<file path="config.mk">
export PLATFORM = ihp-sg13g2
export DESIGN_NAME = s2_conv_scheduler
export DESIGN_NICKNAME = d
export VERILOG_FILES = /design/src/rtl/s2_conv_scheduler_pkg.sv /design/src/rtl/s2_conv_scheduler_coord_delay.sv /design/src/rtl/s2_conv_scheduler.sv
export SDC_FILE = /design/constraint.sdc
export NUM_CORES = 1
export LEC_CHECK = 0
export BUFFER_PORTS_ARGS = -buffer_cell sg13g2_buf_1
export CAP_MARGIN = 20
export CORE_UTILIZATION = 60
export CTS_BUF_LIST = sg13g2_buf_4 sg13g2_buf_8 sg13g2_buf_16
export DETAILED_ROUTE_END_ITERATION = 7
export PLACE_DENSITY = 0.95
export SLEW_MARGIN = 20
export SYNTH_ARGS = -nofsm -noshare
export SYNTH_HDL_FRONTEND = slang
export SYNTH_SLANG_ARGS = --single-unit
export TNS_END_PERCENT = 100
</file>
<file path="constraint.sdc">
create_clock -name i_clk -period 3.2 [get_ports i_clk]
set_input_delay 0.64 -clock i_clk [delete_from_list [all_inputs] [get_ports i_clk]]
set_output_delay 0.64 -clock i_clk [all_outputs]
set_load 0.02 [all_outputs]
</file>
<file path="src/rtl/s2_conv_scheduler_pkg.sv">
// Shared types and constants for the stage-2 convolution scheduler.
// Latency: none (package only).
// Backpressure: not applicable.
package s2_pkg;

   localparam int S2_ROWS    = 8;
   localparam int S2_CHANS   = 3;
   localparam int S2_KSIZE   = 3;
   localparam int S2_NFILT   = 4;
   localparam int S2_OUT_DIM = S2_ROWS - S2_KSIZE + 1;        // 6
   localparam int S2_NWORDS  = S2_ROWS * S2_ROWS * S2_CHANS;  // 192
   localparam int S2_NOUT    = S2_OUT_DIM * S2_OUT_DIM * S2_NFILT; // 144

   // Explicit encodings keep the state values stable for anything that
   // decodes them outside this block.
   typedef enum logic [2:0] {
      IDLE  = 3'd0,
      LOAD  = 3'd1,
      DRAIN = 3'd2,
      PROC  = 3'd3,
      DONE  = 3'd4
   } s2_state_t;

   // One tensor-builder load word: strobe plus its coordinates.
   typedef struct packed {
      logic       load_en;
      logic [2:0] row;
      logic [2:0] col;
      logic [1:0] cha;
   } s2_coord_t;

endpackage

</file>
<file path="src/rtl/s2_conv_scheduler_coord_delay.sv">
// Delays the LOAD-cycle coordinate word so it lines up with BRAM read data.
// Latency: READ_LAT cycles, fixed.
// Backpressure: none; free-running shift register.
// Ports: i_clk/i_reset clock and async reset, i_coord word in, o_coord word out.
module s2_coord_delay
   import s2_pkg::*;
#(
   parameter int READ_LAT = 1
) (
   input  logic      i_clk,
   input  logic      i_reset,
   input  s2_coord_t i_coord,
   output s2_coord_t o_coord
);

   s2_coord_t r_pipe [READ_LAT];

   always_ff @(posedge i_clk or posedge i_reset) begin
      if (i_reset) begin
         for (int i = 0; i < READ_LAT; i++) r_pipe[i] <= '0;
      end else begin
         r_pipe[0] <= i_coord;
         for (int i = 1; i < READ_LAT; i++) r_pipe[i] <= r_pipe[i-1];
      end
   end

   assign o_coord = r_pipe[READ_LAT-1];

endmodule

</file>
<file path="src/rtl/s2_conv_scheduler.sv">
// Stage-2 sequencer: streams the 8x8x3 stage-1 tensor from BRAM, then walks 4 filters x 6x6 positions.
// Latency: 192+READ_LAT cycles from start to first proc_valid; one position per accepted handshake.
// Backpressure: proc_* outputs hold while i_proc_ready is low; the load phase is never stalled.
// Ports: i_clk, i_reset (async, active high), i_data_done (rising edge starts a run),
//   o_enable_read/o_read_addr to BRAM, o_load_en/o_row_addr/o_col_addr/o_cha_addr to the
//   tensor builder, o_filter_used/o_proc_dir/o_proc_counter/o_out_addr/o_proc_valid with
//   i_proc_ready to the datapath, o_busy and o_done status.
module s2_conv_scheduler
   import s2_pkg::*;
#(
   parameter int READ_LAT = 1   // 1..3
) (
   input  logic       i_clk,
   input  logic       i_reset,
   input  logic       i_data_done,
   output logic       o_enable_read,
   output logic [7:0] o_read_addr,
   output logic       o_load_en,
   output logic [2:0] o_row_addr,
   output logic [2:0] o_col_addr,
   output logic [1:0] o_cha_addr,
   output logic [1:0] o_filter_used,
   output logic [1:0] o_proc_dir,
   output logic [5:0] o_proc_counter,
   output logic [7:0] o_out_addr,
   output logic       o_proc_valid,
   input  logic       i_proc_ready,
   output logic       o_busy,
   output logic       o_done
);

   s2_state_t  r_state;
   logic       r_data_done_q;
   logic [7:0] r_read_addr;
   logic [1:0] r_drain_cnt;
   logic [2:0] r_out_row;
   logic [2:0] r_out_col;
   logic [1:0] r_proc_dir;
   logic [5:0] r_proc_counter;
   logic [7:0] r_out_addr;

   logic       w_start;
   logic       w_accept;
   logic       w_last_pos;
   s2_coord_t  w_coord_in;
   s2_coord_t  w_coord_out;

   // Level-high data_done must not retrigger; only a fresh rising edge starts a run.
   assign w_start    = i_data_done & ~r_data_done_q;
   assign w_accept   = (r_state == PROC) & i_proc_ready;
   assign w_last_pos = (r_proc_dir == 2'(S2_NFILT - 1)) &&
                       (r_out_row  == 3'(S2_OUT_DIM - 1)) &&
                       (r_out_col  == 3'(S2_OUT_DIM - 1));

   always_ff @(posedge i_clk or posedge i_reset) begin
      if (i_reset) begin
         r_state        <= IDLE;
         r_data_done_q  <= 1'b0;
         r_read_addr    <= '0;
         r_drain_cnt    <= '0;
         r_out_row      <= '0;
         r_out_col      <= '0;
         r_proc_dir     <= '0;
         r_proc_counter <= '0;
         r_out_addr     <= '0;
      end else begin
         r_data_done_q <= i_data_done;
         case (r_state)
            IDLE: begin
               if (w_start) begin
                  r_state        <= LOAD;
                  r_read_addr    <= '0;
                  r_out_row      <= '0;
                  r_out_col      <= '0;
                  r_proc_dir     <= '0;
                  r_proc_counter <= '0;
                  r_out_addr     <= '0;
               end
            end
            LOAD: begin
               if (r_read_addr == 8'(S2_NWORDS - 1)) begin
                  r_state     <= DRAIN;
                  r_drain_cnt <= '0;
               end else begin
                  r_read_addr <= r_read_addr + 8'd1;
               end
            end
            // Hold off processing until the last BRAM word has been loaded.
            DRAIN: begin
               if (r_drain_cnt == 2'(READ_LAT - 1)) r_state <= PROC;
               else                                  r_drain_cnt <= r_drain_cnt + 2'd1;
            end
            PROC: begin
               if (w_accept) begin
                  // The final position leaves the counters parked at 3/35/143.
                  if (w_last_pos) begin
                     r_state <= DONE;
                  end else begin
                     r_out_addr <= r_out_addr + 8'd1;
                     if (r_out_col == 3'(S2_OUT_DIM - 1)) begin
                        r_out_col <= '0;
                        if (r_out_row == 3'(S2_OUT_DIM - 1)) begin
                           r_out_row      <= '0;
                           r_proc_dir     <= r_proc_dir + 2'd1;
                           r_proc_counter <= '0;
                        end else begin
                           r_out_row      <= r_out_row + 3'd1;
                           r_proc_counter <= r_proc_counter + 6'd1;
                        end
                     end else begin
                        r_out_col      <= r_out_col + 3'd1;
                        r_proc_counter <= r_proc_counter + 6'd1;
                     end
                  end
               end
            end
            DONE:    r_state <= IDLE;
            default: r_state <= IDLE;
         endcase
      end
   end

   // Coordinates are zeroed outside LOAD so idle tensor-builder inputs stay quiet.
   always_comb begin
      w_coord_in = '0;
      if (r_state == LOAD) begin
         w_coord_in.load_en = 1'b1;
         w_coord_in.cha     = r_read_addr[7:6];
         w_coord_in.row     = r_read_addr[5:3];
         w_coord_in.col     = r_read_addr[2:0];
      end
   end

   s2_coord_delay #(.READ_LAT(READ_LAT)) u_coord_delay (
      .i_clk   (i_clk),
      .i_reset (i_reset),
      .i_coord (w_coord_in),
      .o_coord (w_coord_out)
   );

   assign o_enable_read  = (r_state == LOAD);
   assign o_read_addr    = r_read_addr;
   assign o_load_en      = w_coord_out.load_en;
   assign o_row_addr     = w_coord_out.row;
   assign o_col_addr     = w_coord_out.col;
   assign o_cha_addr     = w_coord_out.cha;
   assign o_proc_dir     = r_proc_dir;
   assign o_filter_used  = r_proc_dir;
   assign o_proc_counter = r_proc_counter;
   assign o_out_addr     = r_out_addr;
   assign o_proc_valid   = (r_state == PROC);
   assign o_busy         = (r_state != IDLE);
   assign o_done         = (r_state == DONE);

endmodule

</file>
# == After elaboration in Yosys (flattened, before gate mapping) ==
# Index checks and enable logic that the tools add are counted.
# classes
addsub,7
multipliers,0
div,0
magnitude_cmp,0
eq_ne,18
n_shift,0
n_mux,38
bitwise_logic,3
reduce_logical,14
# op_table
cell,count
two-way mux 3 bit,13
two-way mux 8 bit,4
case mux 8 bit (2 select lines),2
two-way mux 6 bit,5
adder 8 x 1 -> 8 bit (second input constant),2
two-way mux 2 bit,7
case mux 3 bit (2 select lines),2
case mux 3 bit (4 select lines),1
case mux 6 bit (2 select lines),1
inequality test 2 x 1 -> 1 bit (second input constant),5
inequality test 2 bit (second input constant),5
AND reduction 5 bit,2
equality test 3 bit (second input constant),3
two-way mux 9 bit,1
equality test 8 bit (second input constant),1
case mux 2 bit (2 select lines),2
adder 3 x 1 -> 3 bit (second input constant),2
adder 6 x 1 -> 6 bit (second input constant),1
equality test 3 x 2 -> 1 bit (second input constant),2
AND reduction 3 bit,2
AND reduction 6 bit,1
nonzero test 2 bit,3
adder 2 x 1 -> 2 bit (second input constant),2
AND reduction 4 bit,1
other kinds (8),10
# word_totals
ff_bits,45
latchBits,0
ramBits,0
romBits,0
in_bits,4
out_inout_bits,39
wordCells,93
memories,0

# == Logic depth before layout (Yosys ltp) ==
# Gate-level depths: netlist of run 1.
# logic_depth
depth_word,6
depth_mapped,8
depth_no_buf,6

# == By module ==
# A second synthesis of run 1 with hierarchy kept.
# hier_totals
hier_cells,246
hier_area_um2,4098.7
# by_module_without_submodules
module,instances,cells_each,area_each_um2,seq_area_each_um2
s2_conv_scheduler,1,236,3650.5,1763.6
s2_coord_delay,1,10,448.2,440.9

# == Worst setup path before layout of run 1 ==
# OpenSTA, ideal clock, no wires.
# synth_timing
kind,in2reg
startpoint,input i_proc_ready
endpoint,register r_out_addr[7] (netlist: o_out_addr[7])
setup_time_ps,126
arrival_time_ps,1325
required_time_ps,3074
setup_slack_ps,1748
stages,5
path_buffers,0
path_cell_list,and2_1 -> nand2_1 -> nor4_1 -> a21o_1 -> a21oi_1
# synth_via
elab_chain_cells,3
# synth_rtl
element,line,rtl
"start, declared",s2_conv_scheduler.sv:27,"input logic i_proc_ready,"
bitwise AND 1 bit,s2_conv_scheduler.sv:50,assign w_accept = (r_state == PROC) & i_proc_ready;
inequality test 2 x 1 -> 1 bit (no line),-,
AND reduction 4 bit (no line),-,
"end signal, assigned",s2_conv_scheduler.sv:99,r_out_addr <= r_out_addr + 8'd1;
"end, declared",s2_conv_scheduler.sv:40,logic [7:0] r_out_addr;
# Every way passes these cells.
# A chain may end at the register's enable or synchronous reset.

# == Worst setup path after layout of run 1 ==
# layout_timing
startpoint,register r_state[1]
endpoint,output o_proc_valid
# layout_via
elab_chain_cells,1
# layout_rtl
element,line,rtl
"start, declared",s2_conv_scheduler.sv:32,s2_state_t r_state;
"start signal, assigned",s2_conv_scheduler.sv:57,r_state <= IDLE;
"start signal, assigned",s2_conv_scheduler.sv:71,r_state <= LOAD;
"start signal, assigned",s2_conv_scheduler.sv:82,r_state <= DRAIN;
equality test 3 x 2 -> 1 bit,s2_conv_scheduler.sv:151,assign o_proc_valid = (r_state == PROC);
"end, declared",s2_conv_scheduler.sv:26,"output logic o_proc_valid,"
# Every way passes these cells.

==> results of run 1 <==
-- stage by stage --
stage	setup slack, ps	utilization, %	instance area, µm²	hold WS, ps	cells
finish	1400	69.6	4460	304	296
global route	1280	69.6	4460	327	296
CTS	1390	69.6	4460	309	296
detailed placement	1340	67.3	4310	298	284
global placement	1430	67.3	4310	286	284
floorplan	1570	-	3970	272	234
-- power groups by stage --
stage	Sequential [µW]	Combinational (µW)	Clock, µW
6_report	937	206	224
5_1_grt	948	228	253
4_1_cts	936	208	227
3_5_place_dp	946	205	0
3_3_place_gp	939	196	0
2_1_floorplan	968	110	0
-- per-layer routing --
layer,routed length (µm),vias to the layer above,part of all wire [%]
Metal1,-,958,-
Metal2,3810,847,54
Metal3,2940,58,42
Metal4,245,0,3.5
Metal5,0,-,0
-- cells in the final DEF (no fill, tap or decap), types with 12 or more instances in the layout --
master | synthesis | final
o21ai_1 | 29 | 29
a21oi_1 | 12 | 12
nor2_1 | 19 | 19
inv_1 | 12 | 15
and2_1 | 18 | 18
buf_1 | 7 | 59
dfrbpq_1 | 45 | 45
nand2_1 | 19 | 19
-- registers in the layout, summed over array words and instances (netlist names) --
signal,flops
u_coord_delay.o_coord,9
o_out_addr,8
o_read_addr,8
o_proc_counter,6
r_out_col,3
r_out_row,3
r_state,3
o_filter_used,2
r_drain_cnt,2
r_data_done_q,1
-- cells by family after synthesis --
kind of cell              share of synthesized area, %
buffers and inverters                             3.88
DFF                                               55.5
AOI/OAI and AO/OA                                 10.6
xor gates and xnor gates                          2.92
and+or+nand+nor                                   26.1
muxes                                            0.914
-- layout make-up --
class	count	area share, %
Clock buffer	9	2.93
Clock inverter	3	0.366
Inverter	12	1.47
Multi-Input combinational cell	168	36.2
Sequential cell	45	49.5
Timing Repair Buffer	59	9.61
-- worst max path at each step --
stage / end / slack (ps)
finish: o_proc_valid / 1400
global placement: o_proc_counter[5] / 1430
detailed placement: o_proc_counter[2] / 1340
global route: o_proc_valid / 1280
floorplan: o_filter_used[0] / 1570
CTS: o_proc_valid / 1390
-- worst register-to-register path: stages, from the launching register on --
cell and delay (ps):
dfrbpq_1 230, nand3b_1 280, or4_1 360, a21oi_2 130, buf_1 190, o21ai_1 130
o21ai_1 60
==> flow_metrics.env, run 1 <==
export IMPL_cp_cell_sequence="nor2b_1 > nand2_2 > inv_1 > buf_1"
export IMPL_synthDistinctLibCells=31
export IMPL_drtAntennaViolNets=0
export IMPL_fin_total_pwr_uw=1370
export IMPL_critPathTopFamily="simple AND/OR/NAND/NOR gates"
export IMPL_slowest_delay_ps=230
export IMPL_reg2reg_setup_slack_ps=1690
export IMPL_n_fill_cell=315
export IMPL_regArea_um2=2200
export IMPL_netlist_top_cells_count="dfrbpq_1, o21ai_1, nand2_1, nor2_1, and2_1"
export IMPL_critPathKind="reg -> out"
export IMPL_use_metal4_pct=0
export IMPL_use_metal3_pct=10.5
export IMPL_cts_buffers=9
export IMPL_synth_most_common_cell="dfrbpq_1"
export IMPL_finClkSkew_ps=6.36
export IMPL_routed_wl_um=7000
export IMPL_period_needed_ps=1800
export IMPL_slew_headroom_pct=80.7
export IMPL_n_tap_cell=0
export IMPL_vias=1863
export IMPL_drive_gt1_share_pct=4.39
export IMPL_outcome="finished, final reports clean"
export IMPL_synthFlopType="dfrbpq_1"
export IMPL_clk_path_buf_depth=2
export IMPL_r2r_start="r_out_col[0]"
export IMPL_crit_start="r_state[1]"
export IMPL_antenna_found_initial=0
export IMPL_cts_tree="done"
export IMPL_syn_avg_cell_area_um2=17.0
export IMPL_grt_first_pass_wirelength_um=11600
export IMPL_ys_top_cells_by_area="dfrbpq_1, o21ai_1, and2_1"
export IMPL_end_kind="primary output"
export IMPL_drtIter0Drc=99
export IMPL_power_density_nw_per_um2=306
export IMPL_grt_overflow=0
export IMPL_core_area_um2=6400
export IMPL_synth_nets=238
export IMPL_dpl_hpwl_um=5350
export IMPL_timing_final_crit_share_pct=56.2
export IMPL_cts_root_buffer="buf_4"
export IMPL_area_growth_pct=12.2
export IMPL_path_depth=4
export IMPL_max_freq_ghz=0.556
export IMPL_worstPathArrival_ps=1160
export IMPL_synth_area_um2=3970
export IMPL_yosysTopAreaCell="dfrbpq_1"
export IMPL_hp_class="reg -> reg"
export IMPL_die_h_um=116
export IMPL_leakage_uw=0.143
export IMPL_crit_slowest_cell="dfrbpq_1"
export IMPL_cap_violations=0
export IMPL_reg2reg_depth=6
export IMPL_slew_violations=0
export IMPL_grt_start_max_net_pins=9
export IMPL_worstSetupStartpointType="flip-flop"
export IMPL_hold_viol=0
export IMPL_cp_max_fo=8
export IMPL_p_switching_uw=307
export IMPL_pwr_share_comb_pct=15.0
export IMPL_path_clk_slew_ps=50
export IMPL_ir_drop_uv=1890
export IMPL_setup_viol_count_final=0
export IMPL_metal2_usage_pct=21.2
export IMPL_whs_path_depth=1
export IMPL_p_seq_share_pct=68.6
export IMPL_r2r_end="o_proc_counter[2]"
export IMPL_wire_per_inst_um=23.6
export IMPL_ys_seq_elements=45
export IMPL_tns_ps=0
export IMPL_yosys_warnings=1
export IMPL_synth_seq_area_share_pct=55.5
export IMPL_die_x_um=116
export IMPL_grt_pass1_vias=1761
export IMPL_h_tree_depth=3
export IMPL_design_die_area_um2=13500
export IMPL_grt_busiest_layer="Metal2"
export IMPL_tightestPinTransition_ps=485
export IMPL_post_cts_setup_buffers=0
export IMPL_place_congestion=0.501
export IMPL_swShare_pct=22.5
export IMPL_ctsHoldBuffers=0
export IMPL_cts_repair_resized=0
export IMPL_grtUsageTotal_pct=7.58
export IMPL_clock_sinks=45
export IMPL_p_clk_share_pct=16.4
export IMPL_vias_per_cell=6.29
export IMPL_grt_setup_unrepaired="no"
export IMPL_numPortBuffers=42
export IMPL_nNetsFinal=299
export IMPL_start_util_pct=62.0
export IMPL_insertion_delay_ps=220
export IMPL_hold_start="r_out_row[2]"
export IMPL_drc_errors=0
export IMPL_drtPass1Iterations=4
export IMPL_netlist_instances=234
export IMPL_hold_end="r_out_row[2]"
export IMPL_yosys_area_top_type_share_pct=55.5
export IMPL_cp_data_required_time_ps=2560
export IMPL_fanout_violations=0
export IMPL_antenna_cells=0
export IMPL_rows=21
export IMPL_intPower_uw=1060
export IMPL_multiInputGateArea_um2=1610
export IMPL_path_buf_inv=2
export IMPL_io_pins=43
Note: power is estimated with default switching activity, not from simulation.
==> run 2, diff against run 1 <==
--- a/config.mk
+++ b/config.mk
@@ -7,10 +7,10 @@
 export LEC_CHECK = 0
 export BUFFER_PORTS_ARGS = -buffer_cell sg13g2_buf_1
 export CAP_MARGIN = 20
-export CORE_UTILIZATION = 60
+export CORE_UTILIZATION = 55
 export CTS_BUF_LIST = sg13g2_buf_4 sg13g2_buf_8 sg13g2_buf_16
 export DETAILED_ROUTE_END_ITERATION = 7
-export PLACE_DENSITY = 0.95
+export PLACE_DENSITY = 0.91
 export SLEW_MARGIN = 20
 export SYNTH_ARGS = -nofsm -noshare
 export SYNTH_HDL_FRONTEND = slang
==> constraint.sdc (replaced) <==
create_clock -name i_clk -period 1.7 [get_ports i_clk]
set_input_delay 0.34 -clock i_clk [delete_from_list [all_inputs] [get_ports i_clk]]
set_output_delay 0.34 -clock i_clk [all_outputs]
set_load 0.02 [all_outputs]
==> flow_metrics.env, run 2 (synthesis results as in run 1) <==
export IMPL_timing_final_crit_share_pct=90.2
export IMPL_area_growth_pct=12.7
export IMPL_design_die_area_um2=14400
export IMPL_leakage_uw=0.180
export IMPL_io_pins=43
export IMPL_grt_start_max_net_pins=9
export IMPL_numPortBuffers=42
export IMPL_rows=22
export IMPL_core_area_um2=7030
export IMPL_fanout_violations=0
export IMPL_nNetsFinal=301
export IMPL_clk_path_buf_depth=2
export IMPL_cts_repair_resized=0
export IMPL_path_clk_slew_ps=40
export IMPL_cp_data_required_time_ps=1360
export IMPL_max_freq_ghz=0.652
export IMPL_ctsHoldBuffers=0
export IMPL_drtAntennaViolNets=0
export IMPL_slew_headroom_pct=86.5
export IMPL_dpl_hpwl_um=5100
export IMPL_r2r_start="r_state[1]"
export IMPL_drc_errors=0
export IMPL_n_tap_cell=0
export IMPL_cap_violations=0
export IMPL_cts_tree="done"
export IMPL_crit_slowest_cell="nor2b_1"
export IMPL_wire_per_inst_um=22.2
export IMPL_layout_cells_non_filler=298
export IMPL_hp_class="in -> reg"
export IMPL_placed_cells=286
export IMPL_vias=1837
export IMPL_mostFrequentLayoutCell="buf_1"
export IMPL_critPathKind="reg -> out"
export IMPL_ir_drop_uv=5500
export IMPL_routed_wl_um=6600
export IMPL_clock_sinks=45
export IMPL_tightestPinTransition_ps=338
export IMPL_cp_cell_sequence="nor2b_1 > nand2_2 > inv_1 > buf_1"
export IMPL_insertion_delay_ps=230
export IMPL_antenna_found_initial=0
export IMPL_grt_first_pass_wirelength_um=10700
export IMPL_slowest_delay_ps=240
export IMPL_die_h_um=120
export IMPL_largest_reg_flops=9
export IMPL_cts_root_buffer="buf_4"
export IMPL_die_x_um=120
export IMPL_worstPathArrival_ps=1190
export IMPL_vias_per_cell=6.16
export IMPL_place_congestion=0.468
export IMPL_drtIter0Drc=143
export IMPL_power_density_nw_per_um2=571
export IMPL_hold_start="i_data_done"
export IMPL_final_cell_mix="buf_1, dfrbpq_1, o21ai_1, nor2_1, nand2_1"
export IMPL_slew_violations=0
export IMPL_finClkSkew_ps=4.30
export IMPL_tns_ps=0
export IMPL_grtUsageTotal_pct=6.59
export IMPL_cts_buffers=9
export IMPL_hold_viol=0
export IMPL_h_tree_depth=3
export IMPL_end_kind="primary output"
export IMPL_grt_setup_unrepaired="no"
export IMPL_start_util_pct=56.5
export IMPL_worstSetupStartpointType="flip-flop"
export IMPL_grt_pass1_vias=1770
export IMPL_grt_overflow=0
export IMPL_outcome="finished, final reports clean"
export IMPL_setup_viol_count_final=0
export IMPL_antenna_cells=0
export IMPL_drive_gt1_share_pct=5.03
export IMPL_drtPass1Iterations=4
export IMPL_crit_start="r_state[1]"
export IMPL_period_needed_ps=1530
export IMPL_cp_max_fo=8
export IMPL_reg2reg_setup_slack_ps=310
export IMPL_post_cts_setup_buffers=0
==> run 2: cell types whose count changed in the layout (fill, tap and decap cells not counted) <==
cell   before  now
buf_2       0    2
==> run 2: layout make-up <==
type | instances | area (µm²)
multi-input combinational | 168 | 1610
clock buffer | 9 | 131
sequential | 45 | 2200
clock inverter | 3 | 16.3
fill | 369 | 2550
inverter | 12 | 65.3
timing repair buffer | 61 | 446
==> run 2: worst max-delay path, delay by kind of cell, from the launching register on <==
family / cells / cell delay, ps
flops: 1 / 220
simple gates: 2 / 440
buf+inv: 2 / 300
==> run 2: per-stage QoR <==
| stage | worst slack, ps | util [%] | hold slack [ps] | power [µW] | area, µm² |
|---|---|---|---|---|---|
| 2_1_floorplan | 367 | - | 272 | 2030 | 3970 |
| 3_3_place_gp | 403 | 61.6 | 273 | 2150 | 4330 |
| 4_1_cts | 173 | 63.7 | 201 | 2580 | 4480 |
| 6_report | 167 | 63.7 | 205 | 2560 | 4480 |
| 3_5_place_dp | 293 | 61.6 | 281 | 2160 | 4330 |
| 5_1_grt | 68.0 | 63.7 | 192 | 2680 | 4480 |
==> run 2: final timing paths <==
| path | end | cells past startpoint |
|---|---|---|
| min reg2reg | r_out_row[2] | 1 |
| min in group asynchronous | r_drain_cnt[0] | 2 |
| min | r_data_done_q | 1 |
| max reg2reg | o_out_addr[7] | 5 |
| max | o_proc_valid | 4 |
| max in group asynchronous | o_out_addr[7] | 4 |
==> run 2: where the power goes <==
group,internal (µW),switching (µW)
Sequential,1650,113
Clock,199,216
Combinational,150,230
==> run 2: metal layers <==
| layer | vias to the layer above | GRT usage, % | wire length, µm |
|---|---|---|---|
| Metal2 | 832 | 17.6 | 3450 |
| Metal5 | - | 0 | 0 |
| Metal3 | 42 | 9.74 | 3000 |
| Metal4 | 0 | 0 | 155 |
| Metal1 | 963 | - | - |
